**src/rtl/cpu_phase_controller.sv**
```systemverilog
// cpu_phase_controller: 8-phase fetch/execute strobe sequencer for the 8-bit RISC CPU.
// Optional instruction-retired counter (icount port) is built when CTRL_ICNT_EN is defined.
module cpu_phase_controller #(
  parameter int OPW    = 3,
  parameter int ICNT_W = 16
) (
  input  logic              clock,
  input  logic              reset,
  input  logic              en,
  input  logic [OPW-1:0]    opcode,
  input  logic              zero,
  output logic              sel,
  output logic              rd,
  output logic              wr,
  output logic              ld_ir,
  output logic              ld_ac,
  output logic              data_e,
  output logic              pc_inc,
  output logic              pc_load,
  output logic              halt,
  output logic [2:0]        phase
`ifdef CTRL_ICNT_EN
  ,
  output logic [ICNT_W-1:0] icount
`endif
);

  typedef enum logic [2:0] {
    PH_INST_ADDR  = 3'd0,
    PH_INST_FETCH = 3'd1,
    PH_INST_LOAD  = 3'd2,
    PH_IDLE       = 3'd3,
    PH_OP_ADDR    = 3'd4,
    PH_OP_FETCH   = 3'd5,
    PH_ALU_OP     = 3'd6,
    PH_STORE      = 3'd7
  } phase_t;

  typedef enum logic [2:0] {
    OP_HLT = 3'b000,
    OP_SKZ = 3'b001,
    OP_ADD = 3'b010,
    OP_AND = 3'b011,
    OP_XOR = 3'b100,
    OP_LDA = 3'b101,
    OP_STO = 3'b110,
    OP_JMP = 3'b111
  } opcode_t;

  phase_t  r_phase;
  logic    r_halted;
  opcode_t w_op;
  logic    w_aluop;
  logic    w_advance;

  assign w_op      = opcode_t'(opcode);
  assign w_aluop   = (w_op inside {OP_ADD, OP_AND, OP_XOR, OP_LDA});
  assign w_advance = en && !r_halted;
  assign phase     = r_phase;

  // Halting is decided on the edge leaving OP_ADDR, so the phase parks at OP_FETCH.
  always_ff @(posedge clock or posedge reset) begin
    if (reset) begin
      r_phase  <= PH_INST_ADDR;
      r_halted <= 1'b0;
    end else if (w_advance) begin
      if (r_phase == PH_OP_ADDR && w_op == OP_HLT) begin
        r_halted <= 1'b1;
      end
      r_phase <= phase_t'(r_phase + 3'd1);
    end
  end

`ifdef CTRL_ICNT_EN
  logic [ICNT_W-1:0] r_icount;

  // HLT never reaches STORE, so halting instructions are never counted.
  always_ff @(posedge clock or posedge reset) begin
    if (reset) begin
      r_icount <= '0;
    end else if (w_advance && r_phase == PH_STORE) begin
      r_icount <= r_icount + 1'b1;
    end
  end

  assign icount = r_icount;
`endif

  // Strobes decode straight from the phase register; reset forcing phase 0 yields sel=1 at once.
  always_comb begin
    sel     = 1'b0;
    rd      = 1'b0;
    wr      = 1'b0;
    ld_ir   = 1'b0;
    ld_ac   = 1'b0;
    data_e  = 1'b0;
    pc_inc  = 1'b0;
    pc_load = 1'b0;
    halt    = 1'b0;
    if (r_halted) begin
      halt = 1'b1;
    end else begin
      case (r_phase)
        PH_INST_ADDR: begin
          sel = 1'b1;
        end
        PH_INST_FETCH: begin
          sel = 1'b1;
          rd  = 1'b1;
        end
        PH_INST_LOAD, PH_IDLE: begin
          sel   = 1'b1;
          rd    = 1'b1;
          ld_ir = 1'b1;
        end
        PH_OP_ADDR: begin
          pc_inc = 1'b1;
          halt   = (w_op == OP_HLT);
        end
        PH_OP_FETCH: begin
          rd = w_aluop;
        end
        PH_ALU_OP: begin
          rd      = w_aluop;
          pc_inc  = (w_op == OP_SKZ) && zero;
          pc_load = (w_op == OP_JMP);
          data_e  = (w_op == OP_STO);
        end
        PH_STORE: begin
          rd      = w_aluop;
          ld_ac   = w_aluop;
          pc_load = (w_op == OP_JMP);
          pc_inc  = (w_op == OP_JMP);
          data_e  = (w_op == OP_STO);
          wr      = (w_op == OP_STO);
        end
        default: begin
          sel = 1'b1;
        end
      endcase
    end
  end

  // Structural invariants of the strobe decode.
  always_ff @(posedge clock) begin
    assert (OPW == 3 && ICNT_W > 0);
    if (!reset) begin
      assert (!(wr && rd));
      assert (!wr || r_phase == PH_STORE);
      assert (!data_e || r_phase == PH_ALU_OP || r_phase == PH_STORE);
    end
  end

endmodule

```
**config.mk**
```make
export PLATFORM = ihp-sg13g2
export DESIGN_NAME = cpu_phase_controller
export DESIGN_NICKNAME = d
export VERILOG_FILES = /design/src/rtl/cpu_phase_controller.sv
export SDC_FILE = /design/constraint.sdc
export NUM_CORES = 1
export LEC_CHECK = 0
export BUFFER_PORTS_ARGS = -buffer_cell sg13g2_buf_2
export CAP_MARGIN = 20
export CORE_AREA = 25 25 88 91
export DETAILED_ROUTE_END_ITERATION = 8
export DIE_AREA = 0 0 113 116
export GPL_TIMING_DRIVEN = 0
export HOLD_SLACK_MARGIN = 0.02
export PLACE_DENSITY = 0.34
export SKIP_CTS_REPAIR_TIMING = 1
export SLEW_MARGIN = 20
export SYNTH_ARGS = -nofsm -noshare
export SYNTH_HDL_FRONTEND = slang
export SYNTH_SLANG_ARGS = --single-unit
```
**constraint.sdc**
```tcl
create_clock -name clock -period 1.65 [get_ports clock]
set_input_delay 0.4125 -clock clock [delete_from_list [all_inputs] [get_ports clock]]
set_output_delay 0.4125 -clock clock [all_outputs]
set_load 0.1 [all_outputs]
```
**ihp-sg13g2_excerpts/config.mk**
```make
# Excerpt of ihp-sg13g2/config.mk
# The design's config.mk overrides what is set with ?=.
export DONT_USE_CELLS += \
sg13g2_lgcp_1 \
sg13g2_sighold \
sg13g2_slgcp_1 \
sg13g2_dfrbp_2
export IO_PLACER_V ?= Metal2
export IO_PLACER_H ?= Metal3
export MIN_ROUTING_LAYER    ?= Metal2
export MAX_ROUTING_LAYER    ?= Metal5
```
**ihp-sg13g2_excerpts/tech.lef**
```lef
# Excerpt of ihp-sg13g2/lef/sg13g2_tech.lef
LAYER Metal2
  TYPE ROUTING ;
  DIRECTION VERTICAL ;
  PITCH 0.48 ;
  WIDTH 0.20 ;
END Metal2
LAYER Metal3
  TYPE ROUTING ;
  DIRECTION HORIZONTAL ;
  PITCH 0.42 ;
  WIDTH 0.20 ;
END Metal3
LAYER Metal4
  TYPE ROUTING ;
  DIRECTION VERTICAL ;
  PITCH 0.48 ;
  WIDTH 0.20 ;
END Metal4
LAYER Metal5
  TYPE ROUTING ;
  DIRECTION HORIZONTAL ;
  PITCH 0.42 ;
  WIDTH 0.20 ;
END Metal5
# Excerpt of ihp-sg13g2/lef/sg13g2_stdcell.lef
SITE CoreSite
  CLASS CORE ;
  SIZE 0.48 BY 3.78 ;
END CoreSite
```
**ihp-sg13g2_excerpts/setRC.tcl**
```tcl
# Excerpt of ihp-sg13g2/setRC.tcl
# Resistance in kohm and capacitance in pF, per um of wire. Final timing uses extracted values instead.
set_layer_rc -layer Metal2 -resistance 2.53519E-03 -capacitance 1.69121E-04
set_layer_rc -layer Metal3 -resistance 1.54329E-03 -capacitance 1.82832E-04
set_layer_rc -layer Metal4 -resistance 6.31424E-04 -capacitance 1.66454E-04
set_layer_rc -layer Metal5 -resistance 6.84051E-04 -capacitance 8.57431E-05
set_wire_rc -signal -resistance 2.07259E-03 -capacitance 1.73072E-04
set_wire_rc -clock -resistance 2.48603E-03 -capacitance 1.44812E-04
```
**ihp-sg13g2_excerpts/cells.lib**
```liberty
/* Parts of the Liberty data used for synthesis and timing (excerpt, values as in the source). It
   holds, for a selection of cell families, the type with the most total area after synthesis (run
   1). It also covers part of the worst setup path after layout (run 1). Delay tables are given for
   some arcs of that path, cut to the rows and columns near its slews and loads. Further tables are
   examples, with their first few index points only. Everything else is left out. */
/* ihp-sg13g2/lib/sg13g2_stdcell_typ_1p20V_25C.lib */
library (sg13g2_stdcell_typ_1p20V_25C) {
  delay_model : table_lookup;
  capacitive_load_unit (1,pf);
  leakage_power_unit : "1pW";
  time_unit : "1ns";
  voltage_unit : "1V";
  input_threshold_pct_fall : 50;
  input_threshold_pct_rise : 50;
  nom_temperature : 25;
  nom_voltage : 1.2;
  output_threshold_pct_fall : 50;
  output_threshold_pct_rise : 50;
  slew_lower_threshold_pct_fall : 20;
  slew_lower_threshold_pct_rise : 20;
  slew_upper_threshold_pct_fall : 80;
  slew_upper_threshold_pct_rise : 80;
  operating_conditions (sg13g2_stdcell_typ_1p20V_25C) {
    process : 1;
    temperature : 25;
    voltage : 1.2;
  }
  lu_table_template (TIMING_DELAY_7x7ds1) {
    variable_1 : input_net_transition;
    variable_2 : total_output_net_capacitance;
  }
  power_lut_template (passive_POWER_7x1ds1) {
    variable_1 : input_transition_time;
  }
  cell (sg13g2_and2_2) {
    area : 10.8864;
    pin (X) {
      direction : "output";
      function : "(A*B)";
      max_capacitance : 0.6;
      timing () {
        related_pin : "A";
        timing_sense : positive_unate;
        timing_type : combinational;
        cell_rise (TIMING_DELAY_7x7ds1) {
          index_1 ("0.0186, 0.0966");
          index_2 ("0.001, 0.0468");
          values ( \
            "0.0820807, 0.159907", \
            "0.118442, 0.19711" \
          );
        }
      }
    }
    pin (A) {
      direction : "input";
      capacitance : 0.00253864;
    }
    pin (B) {
      direction : "input";
      capacitance : 0.00255322;
    }
  }
  cell (sg13g2_buf_1) {
    area : 7.2576;
    pin (X) {
      direction : "output";
      function : "A";
      max_capacitance : 0.3;
      timing () {
        related_pin : "A";
        timing_sense : positive_unate;
        timing_type : combinational;
        cell_fall (TIMING_DELAY_7x7ds1) {
          index_1 ("0.0186, 0.0966, 0.174");
          index_2 ("0.0234, 0.039, 0.0648");
          values ( \
            "0.107891, 0.142774, 0.200168", \
            "0.142136, 0.177085, 0.234525", \
            "0.163464, 0.198522, 0.256115" \
          );
        }
      }
    }
    pin (A) {
      direction : "input";
      capacitance : 0.00226339;
    }
  }
  cell (sg13g2_dfrbpq_1) {
    area : 48.9888;
    cell_leakage_power : 510.516;
    pin (Q) {
      direction : "output";
      function : "IQ";
      max_capacitance : 0.3;
      timing () {
        related_pin : "CLK";
        timing_sense : non_unate;
        timing_type : rising_edge;
        cell_fall (TIMING_DELAY_7x7ds1) {
          index_1 ("0.0186, 0.0966");
          index_2 ("0.001, 0.0234");
          values ( \
            "0.154285, 0.209118", \
            "0.191894, 0.246853" \
          );
        }
      }
    }
    pin (CLK) {
      direction : "input";
      capacitance : 0.00276968;
      internal_power () {
        rise_power (passive_POWER_7x1ds1) {
          index_1 ("0.0186, 0.0966, 0.174");
          values ( \
            "0.0110468, 0.0106605, 0.0106869" \
          );
        }
      }
    }
    pin (D) {
      direction : "input";
      capacitance : 0.00141962;
    }
    pin (RESET_B) {
      direction : "input";
      capacitance : 0.00508666;
    }
    ff (IQ,IQN) {
      clear : "RESET_B'";
      clocked_on : "CLK";
      next_state : "D";
    }
  }
  cell (sg13g2_nand3b_1) {
    area : 12.7008;
    pin (Y) {
      direction : "output";
      function : "!(!A_N*B*C)";
      max_capacitance : 0.3;
      timing () {
        related_pin : "A_N";
        timing_sense : positive_unate;
        timing_type : combinational;
        cell_fall (TIMING_DELAY_7x7ds1) {
          index_1 ("0.0186, 0.0966, 0.174");
          index_2 ("0.001, 0.0234, 0.039");
          values ( \
            "0.0761481, 0.214057, 0.307378", \
            "0.107709, 0.245637, 0.339225", \
            "0.127132, 0.265134, 0.35891" \
          );
        }
      }
    }
    pin (A_N) {
      direction : "input";
      capacitance : 0.00222256;
    }
    pin (B) {
      direction : "input";
      capacitance : 0.00297309;
    }
    pin (C) {
      direction : "input";
      capacitance : 0.00298984;
    }
  }
  cell (sg13g2_nor3_1) {
    area : 9.072;
    cell_leakage_power : 95.0841;
    pin (Y) {
      direction : "output";
      function : "!(A+B+C)";
      max_capacitance : 0.3;
    }
    pin (A) {
      direction : "input";
      capacitance : 0.00301098;
    }
    pin (B) {
      direction : "input";
      capacitance : 0.00302226;
    }
    pin (C) {
      direction : "input";
      capacitance : 0.00289876;
    }
  }
  cell (sg13g2_nor3_2) {
    area : 16.3296;
    pin (Y) {
      direction : "output";
      function : "!(A+B+C)";
      max_capacitance : 0.6;
      timing () {
        related_pin : "A";
        timing_sense : negative_unate;
        timing_type : combinational;
        cell_rise (TIMING_DELAY_7x7ds1) {
          index_1 ("0.0966, 0.174, 0.3294, 0.6408");
          index_2 ("0.001, 0.0468");
          values ( \
            "0.0948904, 0.301871", \
            "0.109775, 0.323608", \
            "0.128533, 0.362803", \
            "0.149125, 0.428172" \
          );
        }
      }
    }
    pin (A) {
      direction : "input";
      capacitance : 0.00575969;
    }
    pin (B) {
      direction : "input";
      capacitance : 0.0057518;
    }
    pin (C) {
      direction : "input";
      capacitance : 0.00557185;
    }
  }
  cell (sg13g2_xnor2_1) {
    area : 14.5152;
    cell_leakage_power : 194.767;
    pin (Y) {
      direction : "output";
      function : "!(A^B)";
      max_capacitance : 0.3;
    }
    pin (A) {
      direction : "input";
      capacitance : 0.00562179;
    }
    pin (B) {
      direction : "input";
      capacitance : 0.00508831;
    }
  }
}
```
Cells and area after synthesis (run 1), for the excerpt's cell types --
Instances and area:
- dfrbpq_1 | count 4, area 196.0 um^2
- xnor2_1 | count 4, area 58.1 um^2
- nor3_1 | count 3, area 27.2 um^2
- nand3b_1 | count 2, area 25.4 um^2
- nor3_2 | count 1, area 16.3 um^2
- types not in the excerpt (12) | count 22, area 194.1 um^2
- total | count 36, area 517.1 um^2

Cell delays on the worst setup path of the routed design (run 1) --
Extracted parasitics: loads include the wires, and delays are computed at the effective capacitance, not at the whole load.
Start of the path: kind flip-flop to output port, clock arrival at the launching flip-flop 0.1391 ns
Arcs:
- dfrbpq_1 | arc CLK -> Q, transitions rise -> fall, input wire delay 0.0000 ns, input slew 0.0346 ns, fanout 2, output load 0.0079 pF, arc delay 0.1789 ns
- buf_1 | arc A -> X, transitions fall -> fall, input wire delay 0.0001 ns, input slew 0.0332 ns, fanout 8, output load 0.0294 pF, arc delay 0.1276 ns
- nand3b_1 | arc A_N -> Y, transitions fall -> fall, input wire delay 0.0001 ns, input slew 0.0967 ns, fanout 4, output load 0.0215 pF, arc delay 0.2340 ns
- nor3_2 | arc A -> Y, transitions fall -> rise, input wire delay 0.0002 ns, input slew 0.1990 ns, fanout 2, output load 0.0069 pF, arc delay 0.1410 ns
- and2_2 | arc A -> X, transitions rise -> rise, input wire delay 0.0000 ns, input slew 0.0899 ns, fanout 1, output load 0.0032 pF, arc delay 0.1190 ns
- buf_2 | arc A -> X, transitions rise -> rise, input wire delay 0.0000 ns, input slew 0.0283 ns, fanout 1, output load 0.1030 pF, arc delay 0.2084 ns
At the end point: arrival time 1.1501 ns, required time 1.2375 ns, slack 0.0874 ns

==> results of run 1 <==
-- critical path, delay by kind of cell (launching register included) --
family,cells,cell delay (ns)
flops,1,0.18
buf+inv,2,0.34
simple gates,3,0.49
-- cells in the mapped netlist --
cell / instances / area [um2]
dfrbpq_1: 4 / 196
inv_1: 4 / 21.8
xnor2_1: 4 / 58.1
nor3_1: 3 / 27.2
a21o_1: 2 / 25.4
and2_1: 2 / 18.1
nand2_1: 2 / 14.5
nand3_1: 2 / 18.1
nand3b_1: 2 / 25.4
nor2_1: 2 / 14.5
nor2b_1: 2 / 18.1
or2_1: 2 / 18.1
a221oi_1: 1 / 14.5
nor3_2: 1 / 16.3
nor4_1: 1 / 10.9
o21ai_1: 1 / 9.07
or2_2: 1 / 10.9
-- registers in the layout, indices dropped and copies added, names as in the netlist --
register	flops
r_halted	1
phase	3
-- layout make-up --
class	instances	area share, %
Multi-Input combinational cell	28	41.9
Clock buffer	4	4.68
Sequential cell	4	27.3
Timing Repair Buffer	19	23.2
Inverter	4	2.96
-- worst paths after layout --
check                      slack, ns              endpoint  depth (start not counted)
max reg2reg                     0.91  phase[2]$_DFFE_PP0P_                          4
max in group asynchronous       1.08  phase[0]$_DFFE_PP0P_                          2
min reg2reg                     0.31  phase[2]$_DFFE_PP0P_                          1
max                             0.09                    wr                          5
min in group asynchronous       0.55  phase[1]$_DFFE_PP0P_                          2
min                             0.31  phase[2]$_DFFE_PP0P_                          1
-- through the flow --
stage | power [mW] | setup WS, ns | utilization (%)
floorplan | 0.736 | -0.309 | -
global placement | 0.871 | 0.0654 | 17.3
detailed placement | 0.874 | 0.0946 | 17.5
CTS | 0.945 | 0.0667 | 18.4
global route | 0.978 | 0.00512 | 18.4
finish | 0.928 | 0.0874 | 18.4
-- power by group --
part	switching (mW)	total [mW]	internal (mW)
combinational	0.472	0.606	0.134
sequential	0.0455	0.254	0.208
clock	0.0256	0.0680	0.0423
-- layer usage --
metal / up-vias / routed length, um / GRT usage, %
Metal1: 169 / - / -
Metal3: 0 / 481 / 1.99
Metal2: 116 / 1100 / 5.45
Metal4: 0 / 0 / 0
Metal5: - / 0 / 0
-- logic make-up (layout without fill, tap and decap cells) --
family,Yosys count,after routing
AND/OR/NAND/NOR,20,20
AO/OA/AOI/OAI,4,4
XOR/XNOR,4,4
flip-flops,4,4
buffers and inverters,4,27
==> run metrics, run 1 <==
share of layout cells above drive strength 1 47.5%; compound-gate portion of the synthesized area 9.47%; Layout Cells excl Fill 59; DR vias 285; Cell Chain, Critical Path buf_1, nand3b_1, nor3_2, and2_2, buf_2; Seq/Total Area, Yosys 37.9%; Worst-path clk slew 0.03 ns; Inserted Diodes 0; chip width 113 um; CP Max Fanout 8; fmax 640 MHz; CP peak stage delay 0.23 ns; Pre-Repair DR Iteration Count 2; fin crit period 1.56 ns; commonest non-fill, non-tap cell in the layout buf_2; syn_nets 43; core area 4010 um2; Leakage 203 nW; critical path class flip-flop to output pin; P&R area growth vs syn 42.5%; root buffer cell buf_2; Max Buffers Root-to-Sink 2; largest family of logic cells by synthesized area simple AND/OR/NAND/NOR gates; Ports 19; initial antenna violation count 0; worst hold slack 0.309 ns; status complete, no violations; area of the multi-input gates 308 um2; IO buf count 18; cell area after synthesis 517 um2; residual DRC count 0; fin area 737 um2; Crit-path slowest cell nand3b_1; Post-DP Area 702 um2; Crit path required time 1.24 ns; Final TNS setup 0 ns; Synth Area per Inst 14.4 um2; worst-skew pair later-pin latency 0.14 ns; max-fanout violation count 0; Yosys cell types 17; iteration-0 DRC count of the detailed router 18; RSZ-0062 raised after global routing no; final WL 1590 um; Worst Min Path Start phase[2]$_DFFE_PP0P_; peak supply drop 3.80 mV; Hold/Removal Path Class flip-flop to flip-flop; pwr dens 1260 nW/um2; hpwl dp 1340 um; FILL cells 310; flops & latches, synth 4; Overflow after GRT 0; Worst-Margin Slew 0.224 ns; Synth Instances 36; CTS tree built; number of clock sinks 4; H-Tree Depth 1; die height 116 um; Synth warnings 1; post-route ant nets 0; gpl congestion 0.471; slew margin rel. 91.1%; Rows 17; crit start category flip-flop; crit path capture type output pin; mean routed wirelength per cell 26.9 um; final net count 67; num tapcells 0; all-layer global routing usage 1.77%; Inst Count DP 55; xor/xnor share of the synthesized area 11.2%; period utilization 94.7%; number of failing hold endpoints at the final stage 0; largest net degree at the start of global routing 9; mux contribution to synthesized area 0%; via/cell ratio 4.83; commonest cells after routing, fill and taps aside buf_2, xnor2_1, inv_1; die area 13100 um2; first-pass GRT wire length 2300 um; WP data arrival 1.15 ns; FF+latch area 201 um2; Max-Cap Viols 0; TritonCTS buffer count 3; simple-gate area share of the yosys netlist 37.2%; vias in the first global route 310; clock skew 0.00579 ns; FF-to-FF Start r_halted$_DFFE_PP0P_; Critical path origin r_halted$_DFFE_PP0P_; Slew Viols, Final 0; initial core utilization 12.9%; Final setup viols 0
(Power assumes the default switching activity.)
==> run 2, diff against run 1 <==
--- a/config.mk
+++ b/config.mk
@@ -5,14 +5,15 @@
 export SDC_FILE = /design/constraint.sdc
 export NUM_CORES = 1
 export LEC_CHECK = 0
+export ABC_AREA = 1
 export BUFFER_PORTS_ARGS = -buffer_cell sg13g2_buf_2
 export CAP_MARGIN = 20
 export CORE_AREA = 25 25 88 91
 export DETAILED_ROUTE_END_ITERATION = 8
 export DIE_AREA = 0 0 113 116
 export GPL_TIMING_DRIVEN = 0
-export HOLD_SLACK_MARGIN = 0.02
-export PLACE_DENSITY = 0.34
+export HOLD_SLACK_MARGIN = 0.1
+export PLACE_DENSITY = 0.35
 export SKIP_CTS_REPAIR_TIMING = 1
 export SLEW_MARGIN = 20
 export SYNTH_ARGS = -nofsm -noshare
==> run 2 against run 1 <==
Net effect:
- hold slack got worse by 0.0018 ns
- cell count increased by 15%
- wire length decreased by 2.6%
- critical endpoint is now rd
==> run metrics, run 2 <==
critical path class input port to output pin (was flip-flop to output pin); max-fanout violation count 0 (unchanged); Worst-Margin Slew 0.218 ns (was 0.224 ns); Inserted Diodes 0 (unchanged); Slew Viols, Final 0 (unchanged); FF-to-FF Start phase[0]$_DFFE_PP0P_ (was r_halted$_DFFE_PP0P_); die area 13100 um2 (unchanged); root buffer cell buf_2 (unchanged); all-layer global routing usage 1.73% (was 1.77%); Leakage 201 nW (was 203 nW); vias in the first global route 375 (was 310); worst reg-to-reg path cell count 5 (was 4); number of flip-flops under the largest register name 3 (unchanged); Crit path required time 1.24 ns (about the same); crit start category input port (was flip-flop); TritonCTS buffer count 3 (unchanged); WHS Path Cells 1 (unchanged); final WL 1540 um (was 1590 um); slew margin rel. 91.3% (was 91.1%); Pre-Repair DR Iteration Count 3 (was 2); post-route ant nets 0 (unchanged); peak supply drop 2.27 mV (was 3.80 mV); iteration-0 DRC count of the detailed router 14 (was 18); Max Buffers Root-to-Sink 2 (unchanged); clock skew 0.00425 ns (was 0.00579 ns); WP data arrival 1.05 ns (was 1.15 ns); residual DRC count 0 (unchanged); RSZ-0062 raised after global routing no (unchanged); Max-Cap Viols 0 (unchanged); largest area contributor in the netlist dfrbpq_1 (unchanged); mean routed wirelength per cell 22.7 um (was 26.9 um); reg2reg end r_halted$_DFFE_PP0P_ (was phase[2]$_DFFE_PP0P_); Crit-path slowest cell buf_2 (was nand3b_1); worst-skew pair later-pin latency 0.14 ns (about the same); Final Core Density 19.7% (was 18.4%); DR vias 322 (was 285); largest net degree at the start of global routing 8 (was 9); fmax 682 MHz (was 640 MHz); Commonest cells post-synth nand2_1, inv_1, nor2b_1 (was dfrbpq_1, inv_1, xnor2_1); Worst Min Path Start phase[1]$_DFFE_PP0P_ (was phase[2]$_DFFE_PP0P_); dominant cells by area after synthesis dfrbpq_1, nand2_1, nor2b_1 (was dfrbpq_1, xnor2_1, nor3_1); commonest non-fill, non-tap cell in the layout buf_2 (unchanged); Final setup viols 0 (unchanged); Hold/Removal Path Class flip-flop to flip-flop (unchanged); Ports 19 (unchanged); H-Tree Depth 1 (unchanged); CP peak stage delay 0.23 ns (about the same); Yosys cell types 17 (unchanged); P&R area growth vs syn 37.2% (was 42.5%); crit path capture type output pin (unchanged); Seq/Total Area, Yosys 34.1% (was 37.9%); post-synth top area share 34.1% (was 37.9%); first-pass GRT wire length 2300 um (about the same); Cell Chain, Critical Path buf_2, inv_1, nand2_1, inv_1, nor2b_1, nor2_1, nor3_2, buf_2 (was buf_1, nand3b_1, nor3_2, and2_2, buf_2); Inst Count DP 64 (was 55); most frequent cell after synthesis nand2_1; CP Max Fanout 3 (was 8); worst hold slack 0.307 ns (was 0.309 ns); Overflow after GRT 0 (unchanged); IO buf count 18 (unchanged); Hold EP phase[1]$_DFFE_PP0P_ (was phase[2]$_DFFE_PP0P_); gpl congestion 0.503 (was 0.471); share of layout cells above drive strength 1 48.5% (was 47.5%); commonest cells after routing, fill and taps aside buf_2, nand2_1, inv_1 (was buf_2, xnor2_1, inv_1); Synth Instances 46 (was 36); final net count 76 (was 67); cell area after synthesis 575 um2 (was 517 um2); number of clock sinks 4 (unchanged); status complete, no violations (unchanged); Worst-path clk slew 0.03 ns (about the same); Final Power 218 uW (was 928 uW); main flop type after synthesis dfrbpq_1 (unchanged); CTS tree built (unchanged); number of failing hold endpoints at the final stage 0 (unchanged); pwr dens 277 nW/um2 (was 1260 nW/um2); syn_nets 53 (was 43); hpwl dp 1350 um (was 1340 um); core area 4010 um2 (unchanged); reg-to-reg slack, setup 0.88 ns (was 0.91 ns); flops & latches, synth 4 (unchanged); initial antenna violation count 0 (unchanged); via/cell ratio 4.74 (was 4.83); num tapcells 0 (unchanged); Synth warnings 1 (unchanged); fin crit period 1.47 ns (was 1.56 ns); Post-DP Area 755 um2 (was 702 um2); Synth Area per Inst 12.5 um2 (was 14.4 um2); FILL cells 312 (was 310); Rows 17 (unchanged); Layout Cells excl Fill 68 (was 59); die height 116 um (unchanged); fin area 789 um2 (was 737 um2); period utilization 88.9% (was 94.7%); initial core utilization 14.3% (was 12.9%); chip width 113 um (unchanged)
==> run 2: worst max path at each step <==
stage / startpoint / slack, ns / depth (start not counted) / end
4_1_cts: opcode[2] / 0.16 / 8 / rd
2_1_floorplan: phase[1]$_DFFE_PP0P_ / -0.22 / 3 / wr
5_1_grt: opcode[1] / 0.10 / 8 / rd
6_report: opcode[2] / 0.18 / 8 / rd
3_3_place_gp: opcode[2] / 0.17 / 8 / rd
3_5_place_dp: opcode[2] / 0.17 / 8 / rd
==> run 2: metal layers <==
metal	routed length [um]	vias up	global-route usage, %
Metal5	0	-	0
Metal4	0	0	0
Metal3	895	0	3.53
Metal2	648	135	3.34
Metal1	-	187	-
==> run 2: logic make-up (layout without fill, tap and decap cells) <==
family / after synthesis / count (layout) / share of synthesized area [%]
AOI/OAI and AO/OA: 1 / 1 / 2.21
and+or+nand+nor: 31 / 31 / 48.6
DFF: 4 / 4 / 34.1
buffers and inverters: 7 / 29 / 7.57
xor gates and xnor gates: 3 / 3 / 7.57
==> run 2: through the flow <==
| step | TNS (ns) | setup slack [ns] |
|---|---|---|
| floorplan | -0.363 | -0.221 |
| global placement | 0 | 0.166 |
| detailed placement | 0 | 0.167 |
| CTS | 0 | 0.165 |
| global route | 0 | 0.103 |
| finish | 0 | 0.183 |
==> run 2: cell type report <==
cell class | count | area [um2] | area share [%]
repair buffers | 18 | 163 | 20.7
clock buffers | 4 | 34.5 | 4.37
inverters | 7 | 43.5 | 5.52
flip-flops and latches | 4 | 200 | 25.3
multi-input cells | 35 | 348 | 44.1
==> run 2: critical path: cells and delay by family <==
| kind | cells | cell delay (ns) |
|---|---|---|
| simple gates | 4 | 0.26 |
| buf+inv | 4 | 0.37 |
==> run 2: report_power, final <==
group,switching [mW],internal [mW]
combinational,0.0131,0.00951
clock,0.0269,0.0423
sequential,0.00173,0.125
==> run 3, diff against run 2 <==
--- a/config.mk
+++ b/config.mk
@@ -14,6 +14,7 @@
 export GPL_TIMING_DRIVEN = 0
 export HOLD_SLACK_MARGIN = 0.1
 export PLACE_DENSITY = 0.35
+export SETUP_SLACK_MARGIN = 0.5
 export SKIP_CTS_REPAIR_TIMING = 1
 export SLEW_MARGIN = 20
 export SYNTH_ARGS = -nofsm -noshare
==> run 3 against run 2 <==
Net effect:
- first-iteration DRC count fell by 71%
- non-clock buffer count up 5
- wire length increased by 10%
- hold slack improved by 0.0028 ns
- sequential cell count is the same
- design area increased by 31%
- via count increased by 1.6%
- clock power shrank 3%
- critical path depth decreased by 2
- global-route usage is 0.16 points higher
==> run metrics, run 3 (synthesized netlist as in run 2, its figures left out) <==
slew margin rel. 91.4% (was 91.3%); critical path class input port to output pin (unchanged); Ports 19 (unchanged); clock skew 0.00581 ns (was 0.00425 ns); commonest non-fill, non-tap cell in the layout buf_2 (unchanged); Final TNS setup 0 ns (unchanged); Slew Viols, Final 0 (unchanged); Crit path required time 1.24 ns (about the same); initial core utilization 14.3% (unchanged); Worst-Margin Slew 0.216 ns (was 0.218 ns); gpl congestion 0.471 (was 0.503); WP data arrival 0.92 ns (was 1.05 ns); PnR worst setup slack 0.320 ns (was 0.183 ns); post-route ant nets 0 (unchanged); Overflow after GRT 0 (unchanged); crit path capture type output pin (unchanged); FF+latch area 203 um2 (was 200 um2); DR vias 327 (was 322); Leakage 192 nW (was 201 nW); worst-skew pair later-pin latency 0.14 ns (about the same); core area 4010 um2 (unchanged); max-fanout violation count 0 (unchanged); area of the multi-input gates 376 um2 (was 348 um2); Metal3 Track Usage GR 2.07% (was 3.53%); fmax 752 MHz (was 682 MHz); pwr dens 222 nW/um2 (was 277 nW/um2); via/cell ratio 4.48 (was 4.74); P&R area growth vs syn 79.2% (was 37.2%); IO buf count 18 (unchanged); CP Max Fanout 3 (unchanged); all-layer global routing usage 1.89% (was 1.73%); Rows 17 (unchanged); die area 13100 um2 (unchanged); CTS tree built (unchanged); die height 116 um (unchanged); FILL cells 298 (was 312); first-pass GRT wire length 2480 um (was 2300 um); Metal2 Track Usage GR 5.87% (was 3.34%); mean routed wirelength per cell 23.3 um (was 22.7 um); number of flip-flops under the largest register name 3 (unchanged); gr busiest metal Metal2 (was Metal3); Max-Cap Viols 0 (unchanged); H-Tree Depth 1 (unchanged); TritonCTS buffer count 3 (unchanged); vias in the first global route 340 (was 375); Inserted Diodes 0 (unchanged); period utilization 80.6% (was 88.9%); Final setup viols 0 (unchanged); final WL 1700 um (was 1540 um); root buffer cell buf_2 (unchanged); hpwl dp 1420 um (was 1350 um); peak supply drop 0.664 mV (was 2.27 mV); initial antenna violation count 0 (unchanged); number of failing hold endpoints at the final stage 0 (unchanged); iteration-0 DRC count of the detailed router 4 (was 14); share of layout cells above drive strength 1 64.4% (was 48.5%); fin area 1030 um2 (was 789 um2); RSZ-0062 raised after global routing yes (was no); fin crit period 1.33 ns (was 1.47 ns); largest net degree at the start of global routing 8 (unchanged); num tapcells 0 (unchanged); pre-CTS setup slack 0.157 ns (was 0.167 ns); chip width 113 um (unchanged); Pre-Repair DR Iteration Count 3 (unchanged); Post-DP Area 786 um2 (was 755 um2); Worst-path clk slew 0.03 ns (about the same); crit start category input port (unchanged); number of clock sinks 4 (unchanged); Max Buffers Root-to-Sink 2 (unchanged); Hold/Removal Path Class flip-flop to flip-flop (unchanged); commonest cells after routing, fill and taps aside buf_2, buf_8, buf_1 (was buf_2, nand2_1, inv_1); status complete, no violations (unchanged); final net count 81 (was 76); grt Metal4 use 0% (unchanged); residual DRC count 0 (unchanged)
[run 3: worst max-delay path, cell delays in order]
cell     delay (ns)
buf_16         0.06
nand2_2        0.05
nor2b_2        0.12
nor2_1         0.05
nor3_2         0.09
buf_8          0.13
[run 3: layout make-up]
type                       count  area share, %
clock buffer                   4           3.35
inverter                       7           6.16
multi-input combinational     35           36.4
sequential                     4           19.7
timing repair buffer          23           34.3
[run 3: metrics by stage]
stage	total power [mW]	instances	utilization (%)	hold slack (ns)
2_1_floorplan	0.144	46	-	0.340
3_3_place_gp	0.154	64	19.6	0.316
3_5_place_dp	0.154	64	19.6	0.313
4_1_cts	0.222	68	20.5	0.322
5_1_grt	0.240	73	25.7	0.333
6_report	0.229	73	25.7	0.309
[run 3: metal layers]
layer   wire length [um]  share of wire [%]
Metal2              1130                 66
Metal3               572                 34
Metal4                 0                  0
Metal5                 0                  0
[run 3: worst paths after layout]
| check | from | endpoint | slack (ns) | depth (start not counted) |
|---|---|---|---|---|
| hold / removal | r_halted$_DFFE_PP0P_ | r_halted$_DFFE_PP0P_ | 0.31 | 2 |
| min in group asynchronous | reset | phase[0]$_DFFE_PP0P_ | 0.54 | 2 |
| max in group asynchronous | reset | phase[2]$_DFFE_PP0P_ | 1.08 | 2 |
| hold reg to reg | r_halted$_DFFE_PP0P_ | r_halted$_DFFE_PP0P_ | 0.31 | 2 |
| setup reg to reg | r_halted$_DFFE_PP0P_ | phase[2]$_DFFE_PP0P_ | 0.88 | 5 |
| setup / recovery | opcode[1] | rd | 0.32 | 6 |
[run 3: report_power, final]
| part | switching (mW) | internal [mW] |
|---|---|---|
| logic | 0.0167 | 0.0184 |
| registers | 0.00104 | 0.126 |
| clock network | 0.0251 | 0.0422 |
